===== src/rtl/mult_pkg.sv =====
// Shared types for the Booth multiplier and its issue queue: default operand
// width, issue FSM states and the operand-pair record.
package mult_pkg;

    localparam int unsigned N_DEFAULT = 8;

    typedef enum logic [1:0] {
        IDLE,
        ISSUE,
        ARM,
        WAIT
    } state_t;

    typedef struct packed {
        logic [N_DEFAULT-1:0] a;
        logic [N_DEFAULT-1:0] b;
    } operand_pair_t;

endpackage


===== src/rtl/operand_fifo.sv =====
// DEPTH x WIDTH operand FIFO with a registered head read on pop, an occupancy
// count and a registered not-full flag.
module operand_fifo #(
    parameter int unsigned WIDTH = 16,
    parameter int unsigned DEPTH = 4
) (
    input  logic                       clk,
    input  logic                       rst,
    input  logic                       push,
    input  logic [WIDTH-1:0]           push_data,
    input  logic                       pop,
    output logic [WIDTH-1:0]           pop_data,
    output logic [$clog2(DEPTH):0]     count,
    output logic                       ready
);
    localparam int unsigned AW = $clog2(DEPTH);
    localparam int unsigned CW = AW + 1;

    logic [WIDTH-1:0] mem [DEPTH];
    logic [AW-1:0]    wr_ptr;
    logic [AW-1:0]    rd_ptr;
    logic [CW-1:0]    count_next;

    always_comb begin
        count_next = count;
        unique case ({push, pop})
            2'b10:   count_next = count + 1'b1;
            2'b01:   count_next = count - 1'b1;
            default: count_next = count;
        endcase
    end

    always_ff @(posedge clk) begin
        if (push)
            mem[wr_ptr] <= push_data;
    end

    // ready looks at the next count so a push can never land in a full FIFO.
    always_ff @(posedge clk or posedge rst) begin
        if (rst) begin
            wr_ptr   <= '0;
            rd_ptr   <= '0;
            count    <= '0;
            ready    <= 1'b1;
            pop_data <= '0;
        end else begin
            count <= count_next;
            ready <= (count_next != CW'(DEPTH));
            if (push)
                wr_ptr <= wr_ptr + 1'b1;
            if (pop) begin
                rd_ptr   <= rd_ptr + 1'b1;
                pop_data <= mem[rd_ptr];
            end
        end
    end

endmodule


===== src/rtl/booth_issue_queue.sv =====
// Buffers signed operand pairs, issues them one at a time to booth_multiplier
// and holds each product on a valid/ready output until consumed.
module booth_issue_queue
    import mult_pkg::*;
#(
    parameter int unsigned N       = N_DEFAULT,
    parameter int unsigned DEPTH   = 4,
    parameter int unsigned TIMEOUT = 64
) (
    input  logic                   clk,
    input  logic                   rst,
    input  logic                   in_valid,
    output logic                   in_ready,
    input  logic [N-1:0]           in_a,
    input  logic [N-1:0]           in_b,
    output logic                   mul_start,
    output logic [N-1:0]           mul_multiplicand,
    output logic [N-1:0]           mul_multiplier,
    input  logic [2*N-1:0]         mul_product,
    input  logic                   mul_done,
    output logic                   out_valid,
    input  logic                   out_ready,
    output logic [2*N-1:0]         out_product,
    output logic [$clog2(DEPTH):0] fifo_count,
    output logic                   busy,
    output logic                   timeout_err
);
    localparam int unsigned TW = $clog2(TIMEOUT + 1);

    state_t         state;
    state_t         state_next;
    logic [TW-1:0]  timer;
    logic           timer_hit;
    logic           push;
    logic           pop;
    logic [2*N-1:0] head;

    assign push      = in_valid && in_ready;
    assign pop       = (state == IDLE) && (fifo_count != '0) && !out_valid;
    assign timer_hit = (timer == TW'(TIMEOUT - 1));

    // The FIFO head register doubles as the operand register: it only changes
    // on pop, so the operands stay stable until the product is captured.
    operand_fifo #(
        .WIDTH (2 * N),
        .DEPTH (DEPTH)
    ) u_fifo (
        .clk       (clk),
        .rst       (rst),
        .push      (push),
        .push_data ({in_a, in_b}),
        .pop       (pop),
        .pop_data  (head),
        .count     (fifo_count),
        .ready     (in_ready)
    );

    assign mul_multiplicand = head[2*N-1:N];
    assign mul_multiplier   = head[N-1:0];
    assign mul_start        = (state == ISSUE);
    assign busy             = (state != IDLE) || (fifo_count != '0);

    always_comb begin
        state_next = state;
        unique case (state)
            IDLE:    if (pop) state_next = ISSUE;
            ISSUE:   state_next = ARM;
            ARM:     state_next = WAIT;
            WAIT:    if (mul_done || timer_hit) state_next = IDLE;
            default: state_next = IDLE;
        endcase
    end

    always_ff @(posedge clk or posedge rst) begin
        if (rst)
            state <= IDLE;
        else
            state <= state_next;
    end

    // A timed-out operation still completes, with a zero product.
    always_ff @(posedge clk or posedge rst) begin
        if (rst) begin
            timer       <= '0;
            out_valid   <= 1'b0;
            out_product <= '0;
            timeout_err <= 1'b0;
        end else begin
            if (state == ISSUE)
                timer <= '0;
            else if (state == WAIT && !mul_done)
                timer <= timer + 1'b1;

            if (state == WAIT && mul_done) begin
                out_product <= mul_product;
                out_valid   <= 1'b1;
            end else if (state == WAIT && timer_hit) begin
                out_product <= '0;
                out_valid   <= 1'b1;
                timeout_err <= 1'b1;
            end else if (out_valid && out_ready) begin
                out_valid <= 1'b0;
            end
        end
    end

endmodule

===== config.mk =====
export PLATFORM = asap7
export DESIGN_NAME = booth_issue_queue
export DESIGN_NICKNAME = d
export VERILOG_FILES = /design/src/rtl/mult_pkg.sv /design/src/rtl/operand_fifo.sv /design/src/rtl/booth_issue_queue.sv
export SDC_FILE = /design/constraint.sdc
export NUM_CORES = 1
export LEC_CHECK = 0
export ABC_AREA = 1
export BUFFER_PORTS_ARGS = -buffer_cell BUFx2_ASAP7_75t_R
export CAP_MARGIN = 20
export CORE_MARGIN = 1
export CORE_UTILIZATION = 55
export CORNER = BC
export CTS_BUF_LIST = BUFx4_ASAP7_75t_R BUFx8_ASAP7_75t_R
export CTS_CLUSTER_SIZE = 40
export DETAILED_ROUTE_END_ITERATION = 12
export PLACE_DENSITY = 0.83
export REMOVE_ABC_BUFFERS = 1
export SYNTH_ARGS = -nofsm -noshare
export SYNTH_HDL_FRONTEND = slang
export SYNTH_SLANG_ARGS = --single-unit

===== constraint.sdc =====
# times in ps, capacitances in fF
create_clock -name clk -period 284 [get_ports clk]
set_input_delay 28.4 -clock clk [delete_from_list [all_inputs] [get_ports clk]]
set_output_delay 28.4 -clock clk [all_outputs]
set_load 1 [all_outputs]

==> flow_metrics.env, run 1 <==
export IMPL_status="finished clean"
export IMPL_drive_above_1_share_pct=36.03
export IMPL_insertion_delay_ps=58
export IMPL_grt_pass1_vias=5125
export IMPL_crit_top_cell="NAND2x1"
export IMPL_cts_num_sinks=115
export IMPL_design_area_um2=95.27
export IMPL_routed_via_density=6.271
export IMPL_reg2reg_depth=8
export IMPL_syn_avg_cell_area_um2=0.1386
export IMPL_die_width_um=13.84
export IMPL_swShare_pct=34.22
export IMPL_layout_common_cells="BUFx2, INVx1, NAND2x1"
export IMPL_slew_limit_headroom_pct=53.80
export IMPL_tightest_slew_ps=147.9
export IMPL_place_congestion=0.5499
export IMPL_worstHoldStart="out_ready"
export IMPL_root_buffer="BUFx4"
export IMPL_ys_warn_count=1
export IMPL_wl_per_cell_um=1.648
export IMPL_crit_path_cell_trace="NAND2x2 -> NOR2x2 -> NAND3x2 -> FAx1 -> OAI21x1 -> NAND2x1 -> NOR2x1 -> NAND2x1"
export IMPL_holdPathStages=4
export IMPL_dieArea_um2=191.5
export IMPL_drc=0
export IMPL_intPower_mw=2.158
export IMPL_dieHeight_um=13.84
export IMPL_holdWs_ps=4.124
export IMPL_totalWireLength_um=1404
export IMPL_ys_ff_latch=115
export IMPL_syn_area_um2=77.08
export IMPL_finalNetCount=791
export IMPL_setup_viol=0
export IMPL_drv_slew=0
export IMPL_crit_type="flop to flop"
export IMPL_grt_max_degree=33
export IMPL_finalHoldViolations=0
export IMPL_cts_setup_buffers=0
export IMPL_yosys_area_top_type_share_pct=25.08
export IMPL_path_max_fanout=7
export IMPL_grt_pass1_wl_um=2333
export IMPL_num_rows=43
export IMPL_syn_inst=556
export IMPL_numCtsBuffers=17
export IMPL_synth_area_leaders="DFFASRHQNx1, DFFHQNx1, NAND2x1, AO21x1, OA21x2"
export IMPL_setup_slack_ps=54.91
export IMPL_drtPass1Iterations=4
export IMPL_r2r_setup_slack_ps=55
export IMPL_fmax_mhz=4365
export IMPL_clockPowerShare_pct=18.4
export IMPL_worstSetupStartpointType="flop"
export IMPL_core_area_um2=136.7
export IMPL_initial_core_util_pct=56.40
export IMPL_p_seq_share_pct=39.6
export IMPL_worstReg2RegEnd="u_fifo.ready"
export IMPL_clock_path_buffers=2
export IMPL_antenna_cells=0
export IMPL_crit_arrival_ps=272
export IMPL_rsz0062_at_grt="false"
export IMPL_timing_rr_start="state[0]"
export IMPL_layout_commonest_cell="BUFx2"
export IMPL_grt_use_total_pct=9.416
export IMPL_post_dp_cell_area_um2=86.08
export IMPL_io_buffer_count=76
export IMPL_cts_htree_levels=4
export IMPL_fin_crit_sh_pct=80.67
export IMPL_p_leak_nw=49.66
export IMPL_pre_cts_ws_ps=55.68
export IMPL_hpwl_um=963.5
export IMPL_drt_iter0_drc=95
export IMPL_ir_worst_vdd_mv=12.03
export IMPL_clkTransAtPathRegs_ps=11
export IMPL_fin_skew_ps=3.886
export IMPL_critPathSlowestCell="DFFASRHQNx1"
export IMPL_worstHoldPathType="input pin to flop"
export IMPL_ios=77
export IMPL_ant_nets=0
export IMPL_total_power_mw=3.281
export IMPL_slowest_delay_ps=66
export IMPL_fin_crit_ps=229.1
export IMPL_power_density_nw_per_um2=34440
export IMPL_switching_power_mw=1.123
export IMPL_syn2layout_area_growth_pct=23.59
export IMPL_synthDistinctLibCells=30
export IMPL_seq_area_frac_synth_pct=49.29
export IMPL_cts_tree="done"
export IMPL_crit_required_ps=327
export IMPL_hold_end="out_valid"
export IMPL_cap_viol_max_count=0
export IMPL_dr_total_vias=5343
export IMPL_p_comb_share_pct=42.1
export IMPL_grt_overflow_total=0
export IMPL_synth_largest_area_cell="DFFASRHQNx1"
export IMPL_end_kind="flop"
==> synthesized netlist by cell type, drive strengths merged <==
cell       number
AO221          10
AO32            3
OR3             2
XOR2            5
OAI21          28
OR2             3
DFFHQN         64
OA21           49
FA              1
TIEHI           1
AOI21           4
AND3            4
AO21           66
INV            82
NOR3            1
NAND2          82
NOR2           46
BUF            26
NAND3           5
DFFASRHQN      51
AND2           19
OR4             4
==> final cells by class <==
class	instances	area (um^2)
inverter	82	3.674
multi-input combinational	332	32.99
clock inverter	7	0.4374
sequential	115	38.00
timing repair buffer	154	11.42
fill	620	41.41
tie	51	2.231
clock buffer	25	4.010
tap	86	2.508
==> cell families (layout without fill, tap and decap cells) <==
| kind of cell | Yosys count | after routing | share of synthesized area [%] |
|---|---|---|---|
| DFF | 115 | 115 | 49.29 |
| AOI/OAI and AO/OA | 160 | 160 | 21.17 |
| xor gates and xnor gates | 5 | 5 | 1.040 |
| buffers and inverters | 108 | 268 | 7.849 |
| and+or+nand+nor | 166 | 166 | 20.33 |
| other | 1 | 51 | 0.05674 |
| adders and majority gates | 1 | 1 | 0.2648 |
==> through the flow <==
| step | util, % | cells | TNS, ps |
|---|---|---|---|
| after floorplan | - | 580 | -57.86 |
| after global placement | 62.98 | 755 | 0 |
| after detailed placement | 62.98 | 755 | 0 |
| after CTS | 69.22 | 843 | 0 |
| after global routing | 69.70 | 852 | 0 |
| final | 69.70 | 852 | 0 |
==> sequential cells by signal, indices dropped and copies added, names as in the netlist <==
name / count
u_fifo.mem: 64
out_product: 16
u_fifo.pop_data: 16
timer: 7
u_fifo.count: 3
state: 2
u_fifo.rd_ptr: 2
u_fifo.wr_ptr: 2
out_valid: 1
timeout_err: 1
u_fifo.ready: 1
==> how the worst max path moves through the flow <==
stage	startpoint	end	slack [ps]	depth (start not counted)
after CTS	state[0]	u_fifo.ready	53	8
after global routing	state[0]	u_fifo.ready	42	8
after floorplan	u_fifo.rd_ptr[1]	u_fifo.pop_data[14]	-20	5
after global placement	state[0]	u_fifo.ready	59	9
after detailed placement	state[0]	u_fifo.ready	56	8
final	state[0]	u_fifo.ready	55	8
==> critical path: cells and delay by family (launching register included) <==
family / cells / cell delay (ps)
AND/OR/NAND/NOR: 6 / 91
flip-flops: 1 / 66
adder cells (fa/ha/maj): 1 / 43
AO/OA/AOI/OAI: 1 / 14
==> layer usage <==
metal | GRT usage [%] | vias to the layer above | routed length [um]
M7 | 0 | - | 0
M6 | 0 | 0 | 0
M5 | 3.270 | 0 | 47
M4 | 3.401 | 56 | 130
M3 | 19.12 | 295 | 706
M2 | 20.38 | 2876 | 519
M1 | - | 2116 | -
==> what timing repair did <==
action                    4_1_cts  5_1_grt
hold buffers                   56        9
hold endpoints to repair       67       24
gates resized for setup         0        0
==> power groups by stage <==
stage	registers, mW	logic [mW]	clock network [mW]
after floorplan	1.32	1.09	0
final	1.30	1.38	0.602
after detailed placement	1.31	1.36	0
after CTS	1.30	1.38	0.606
after global routing	1.31	1.45	0.626
after global placement	1.31	1.34	0
Power figures use the tool's default switching activity.
==> inputs of run 2 (changes only) <==
==> constraint.sdc (replaced) <==
# times in ps, capacitances in fF
create_clock -name clk -period 240 [get_ports clk]
set_input_delay 24 -clock clk [delete_from_list [all_inputs] [get_ports clk]]
set_output_delay 24 -clock clk [all_outputs]
set_load 1 [all_outputs]
==> run 2 against run 1 <==
Flip-flop and latch count stayed put. Wire length rose by 4.7%. Hold slack got worse by 0.17 ps. Combinational power up 22%. Total power is 18% higher. First-iteration DRC count rose by 19%. Clock-buffer cell count down 4. Clock power is 12% higher. Design area rose by 0.51%. Critical path type unchanged.
==> flow_metrics.env, run 2 (synthesis results as in run 1) <==
export IMPL_status="finished clean"
export IMPL_hold_end="u_fifo.wr_ptr[0]"
export IMPL_p_seq_share_pct=39.2
export IMPL_m2_usage_pct=21.39
export IMPL_grt_busiest_layer="M2"
export IMPL_grt_overflow_total=0
export IMPL_fmax_mhz=4715
export IMPL_m2_length_um=529
export IMPL_insertion_delay_ps=57
export IMPL_clock_path_buffers=2
export IMPL_routed_via_density=6.388
export IMPL_holdWs_ps=3.958
export IMPL_layout_commonest_cell="BUFx2"
export IMPL_cts_tree="done"
export IMPL_critPathBufInv=1
export IMPL_hpwl_um=987.5
export IMPL_p_leak_nw=50.07
export IMPL_r2r_setup_slack_ps=28
export IMPL_largest_reg_flops=64
export IMPL_path_max_fanout=4
export IMPL_finalNetCount=800
export IMPL_cap_viol_max_count=0
export IMPL_crit_arrival_ps=256
export IMPL_drive_above_1_share_pct=36.90
export IMPL_fin_skew_ps=2.840
export IMPL_reg2reg_depth=8
export IMPL_core_area_um2=136.7
export IMPL_swShare_pct=34.92
export IMPL_cts_num_sinks=115
export IMPL_ant_nets=0
export IMPL_wl_per_cell_um=1.707
export IMPL_fin_crit_sh_pct=88.38
export IMPL_clkTransAtPathRegs_ps=11
export IMPL_drt_iter0_drc=113
export IMPL_reg_top3="u_fifo.mem (64), out_product (16), u_fifo.pop_data (16)"
export IMPL_slowest_delay_ps=54
export IMPL_ios=77
export IMPL_rsz0062_at_grt="false"
export IMPL_die_width_um=13.84
export IMPL_totalWireLength_um=1470
export IMPL_antenna_cells=0
export IMPL_worstHoldPathType="input pin to flop"
export IMPL_finalSetupTns_ps=0
export IMPL_place_congestion=0.5434
export IMPL_dr_total_vias=5500
export IMPL_worstReg2RegEnd="u_fifo.ready"
export IMPL_wl_m3_um=744
export IMPL_crit_top_cell="NAND2x1"
export IMPL_critical_path_top_delay_family="simple AND/OR/NAND/NOR gates"
export IMPL_numCtsBuffers=17
export IMPL_dieHeight_um=13.84
export IMPL_wl_m4_um=150
export IMPL_crit_path_cell_trace="NAND3x1 -> NAND3x2 -> FAx1 -> INVx1 -> OAI21x1 -> NAND2x1 -> XOR2x2 -> NAND2x1"
export IMPL_intPower_mw=2.522
export IMPL_num_rows=43
export IMPL_io_buffer_count=76
export IMPL_root_buffer="BUFx4"
export IMPL_post_dp_cell_area_um2=86.61
export IMPL_finalHoldViolations=0
export IMPL_setup_viol=0
export IMPL_drv_slew=0
export IMPL_dieArea_um2=191.5
export IMPL_worstHoldStart="in_valid"
export IMPL_n_fill_cell=633
export IMPL_design_area_um2=95.75
export IMPL_drc=0
export IMPL_grt_util_m4_pct=3.154
export IMPL_end_kind="flop"
export IMPL_syn2layout_area_growth_pct=24.21
export IMPL_slew_limit_headroom_pct=60.90
export IMPL_worstSetupStartpointType="flop"
export IMPL_crit_type="flop to flop"
export IMPL_grt_pass1_vias=5317
export IMPL_critPathSlowestCell="DFFASRHQNx1"
export IMPL_tightest_slew_ps=125.1
export IMPL_cts_htree_levels=4
export IMPL_grt_use_total_pct=9.878
export IMPL_fin_crit_ps=212.1
export IMPL_switching_power_mw=1.353
export IMPL_use_m3_pct=20.40
export IMPL_initial_core_util_pct=56.40
export IMPL_drtPass1Iterations=3
export IMPL_ctsResizeCount=0
export IMPL_grt_max_degree=33
export IMPL_grt_pass1_wl_um=2470
export IMPL_holdPathStages=3
export IMPL_ir_worst_vdd_mv=13.52
export IMPL_clockPowerShare_pct=17.4
export IMPL_crit_required_ps=284
export IMPL_power_density_nw_per_um2=40470
export IMPL_top_register="u_fifo.mem"
export IMPL_p_comb_share_pct=43.5
export IMPL_timing_rr_start="u_fifo.count[2]"
export IMPL_layout_common_cells="BUFx2, NAND2x1, INVx1"
export IMPL_cts_setup_buffers=0
## run 2: changes by cell type in the layout (fill, tap and decap cells not counted)
cell and change:
BUFx2 +3, BUFx3 +6, BUFx4 -2, BUFx8 -2
INVx1 -1, INVx2 +4, INVx3 -1, INVx4 +2
## run 2: worst max-delay path by stage
stage                           from             endpoint  slack, ps  depth (start not counted)
floorplan           u_fifo.rd_ptr[1]  u_fifo.pop_data[14]        -64                          5
global placement     u_fifo.count[2]         u_fifo.ready         34                          8
detailed placement   u_fifo.count[2]         u_fifo.ready         29                          8
CTS                  u_fifo.count[2]         u_fifo.ready         28                          8
global route         u_fifo.count[2]         u_fifo.ready         18                          7
finish               u_fifo.count[2]         u_fifo.ready         28                          8
## run 2: cell type report
type | instances | area, um^2 | area share, %
clock inverters | 11 | 0.7290 | 0.7614
multi-input cells | 332 | 32.99 | 34.46
well taps | 86 | 2.508 | 2.619
repair buffers | 163 | 12.16 | 12.70
flip-flops and latches | 115 | 38.00 | 39.68
tie cells | 51 | 2.231 | 2.330
clock buffers | 21 | 3.455 | 3.609
inverters | 82 | 3.674 | 3.837
## run 2: through the flow
stage                     power [mW]  setup WS, ps  std cells  util [%]
final                          3.874         27.89        861     70.06
after global routing           4.003         18.36        861     70.06
after CTS                      3.879         28.26        861     70.06
after detailed placement       3.185         29.29        761     63.37
after global placement         3.156         33.50        761     63.37
after floorplan                2.852        -64.45        580         -
## run 2: power groups by stage
| stage | logic (mW) | registers [mW] | clock network (mW) |
|---|---|---|---|
| detailed placement | 1.65 | 1.54 | 0 |
| floorplan | 1.29 | 1.56 | 0 |
| global placement | 1.63 | 1.53 | 0 |
| finish | 1.68 | 1.52 | 0.674 |
| CTS | 1.68 | 1.52 | 0.677 |
| global route | 1.77 | 1.54 | 0.701 |
## run 2: tightest hold or removal path: cells and delay by family
kind          cells  cell delay [ps]
buf+inv           1               12
xor+xnor          1               23
simple gates      1               12
## run 2: layer usage
metal	up-vias	share of wire, %
M7	-	0
M6	0	0
M5	0	3.2
M4	56	10
M3	352	51
M2	2958	36
M1	2134	-
## run 2: what timing repair did
action | in CTS | in global routing
hold endpoints to repair | 94 | 0
hold buffers | 68 | 0
setup endpoints to repair | 0 | 0
==> inputs of run 3 (changes only) <==
--- a/config.mk
+++ b/config.mk
@@ -8,13 +8,14 @@
 export ABC_AREA = 1
 export BUFFER_PORTS_ARGS = -buffer_cell BUFx2_ASAP7_75t_R
 export CAP_MARGIN = 20
+export CORE_ASPECT_RATIO = 1.4
 export CORE_MARGIN = 1
 export CORE_UTILIZATION = 55
 export CORNER = BC
 export CTS_BUF_LIST = BUFx4_ASAP7_75t_R BUFx8_ASAP7_75t_R
 export CTS_CLUSTER_SIZE = 40
 export DETAILED_ROUTE_END_ITERATION = 12
-export PLACE_DENSITY = 0.83
+export PLACE_DENSITY = 0.78
 export REMOVE_ABC_BUFFERS = 1
 export SYNTH_ARGS = -nofsm -noshare
 export SYNTH_HDL_FRONTEND = slang
==> run 3 against run 2 <==
Flip-flop and latch count is the same. Clock power is essentially flat. First-iteration DRC count grew 19%. Critical path type unchanged. Critical endpoint unchanged.
==> flow_metrics.env, run 3 (synthesis results as in run 1) <==
export IMPL_p_leak_nw=50.05
export IMPL_clock_path_buffers=2
export IMPL_grt_util_m4_pct=2.612
export IMPL_grt_pass1_vias=5372
export IMPL_crit_required_ps=281
export IMPL_ctsResizeCount=0
export IMPL_dieHeight_um=16.01
export IMPL_antenna_cells=0
export IMPL_power_density_nw_per_um2=40240
export IMPL_fin_crit_sh_pct=89.05
export IMPL_status="finished clean"
export IMPL_cts_hold_buf=68
export IMPL_largest_reg_flops=64
export IMPL_fin_skew_ps=3.058
export IMPL_fmax_mhz=4679
export IMPL_cts_num_sinks=115
export IMPL_finalHoldViolations=0
export IMPL_initial_core_util_pct=56.34
export IMPL_cts_tree="done"
export IMPL_tightest_slew_ps=85.73
export IMPL_reg2reg_depth=8
export IMPL_root_buffer="BUFx4"
export IMPL_reg_top3="u_fifo.mem (64), out_product (16), u_fifo.pop_data (16)"
export IMPL_placed_cells=774
export IMPL_core_area_um2=136.8
export IMPL_top_register="u_fifo.mem"
export IMPL_cap_viol_max_count=0
export IMPL_die_width_um=12.01
export IMPL_cts_setup_buffers=0
export IMPL_fin_cells=874
export IMPL_grt_busiest_layer="M3"
export IMPL_path_max_fanout=4
export IMPL_routed_via_density=6.100
export IMPL_io_buffer_count=76
export IMPL_crit_arrival_ps=254
export IMPL_grt_max_degree=33
export IMPL_drt_iter0_drc=135
export IMPL_post_dp_cell_area_um2=86.98
export IMPL_slew_limit_headroom_pct=73.21
export IMPL_wl_per_cell_um=1.614
export IMPL_fin_crit_ps=213.7
export IMPL_hpwl_um=942.1
export IMPL_finalNetCount=797
export IMPL_grt_overflow_total=0
export IMPL_m2_usage_pct=19.65
export IMPL_dr_total_vias=5331
export IMPL_post_route_util_pct=70.29
export IMPL_drive_above_1_share_pct=36.66
export IMPL_rsz0062_at_grt="false"
export IMPL_ios=77
export IMPL_ant_nets=0
export IMPL_dieArea_um2=192.2
export IMPL_design_area_um2=96.17
export IMPL_setup_slack_ps=26.29
export IMPL_num_rows=51
export IMPL_worstHoldPathType="input pin to flop"
export IMPL_drc=0
export IMPL_ir_worst_vdd_mv=11.77
export IMPL_pre_cts_ws_ps=28.76
export IMPL_holdWs_ps=3.497
export IMPL_syn2layout_area_growth_pct=24.76
export IMPL_insertion_delay_ps=56
export IMPL_total_power_mw=3.870
export IMPL_finalSetupTns_ps=0
export IMPL_totalWireLength_um=1411
export IMPL_place_congestion=0.5306
export IMPL_setup_viol=0
export IMPL_layout_commonest_cell="BUFx2"
export IMPL_grt_use_total_pct=9.401
export IMPL_holdPathStages=3
export IMPL_cts_htree_levels=4
export IMPL_n_fill_cell=680
export IMPL_worstSetupStartpointType="flop"
export IMPL_layout_common_cells="BUFx2, NAND2x1, INVx1"
export IMPL_numCtsBuffers=17
export IMPL_drtPass1Iterations=2
export IMPL_drv_slew=0
export IMPL_clkTransAtPathRegs_ps=11
export IMPL_end_kind="flop"
export IMPL_crit_type="flop to flop"
export IMPL_use_m3_pct=20.52
export IMPL_grt_pass1_wl_um=2410
## run 3: path summary, 6_finish.rpt
check	from	slack, ps	end
setup / recovery	u_fifo.count[2]	26	u_fifo.ready
hold / removal	in_valid	3	u_fifo.wr_ptr[0]
setup reg to reg	u_fifo.count[2]	26	u_fifo.ready
hold reg to reg	u_fifo.pop_data[14]	38	u_fifo.pop_data[14]
max in group asynchronous	rst	198	u_fifo.ready
min in group asynchronous	rst	4	out_product[15]
## run 3: where the power goes
group	total [mW]	switching, mW	internal [mW]
clock	0.677	0.289	0.388
combinational	1.69	0.826	0.861
sequential	1.51	0.231	1.28
## run 3: worst max-delay path, cell delays in order, from the launching register on
cell and delay, ps:
DFFASRHQNx1 54, NAND3x1 27, NAND3x2 25, FAx1 23, INVx1 14, OAI21x1 10
NAND2x1 12, XOR2x2 22, NAND2x1 10
## run 3: final cells by class
type | count | area (um^2) | area share, %
sequential | 115 | 38.00 | 39.51
tie | 51 | 2.231 | 2.320
tap | 102 | 2.974 | 3.093
clock inverter | 11 | 0.7727 | 0.8035
clock buffer | 21 | 3.455 | 3.593
multi-input combinational | 332 | 32.99 | 34.31
timing repair buffer | 160 | 12.07 | 12.55
inverter | 82 | 3.674 | 3.820
## run 3: routing by layer
metal / wire [um] / vias up / share of wire, %
M6: 0 / 0 / 0
M4: 107 / 44 / 7.6
M7: 0 / - / 0
M1: - / 2128 / -
M3: 753 / 247 / 53
M2: 511 / 2912 / 36
M5: 39 / 0 / 2.8
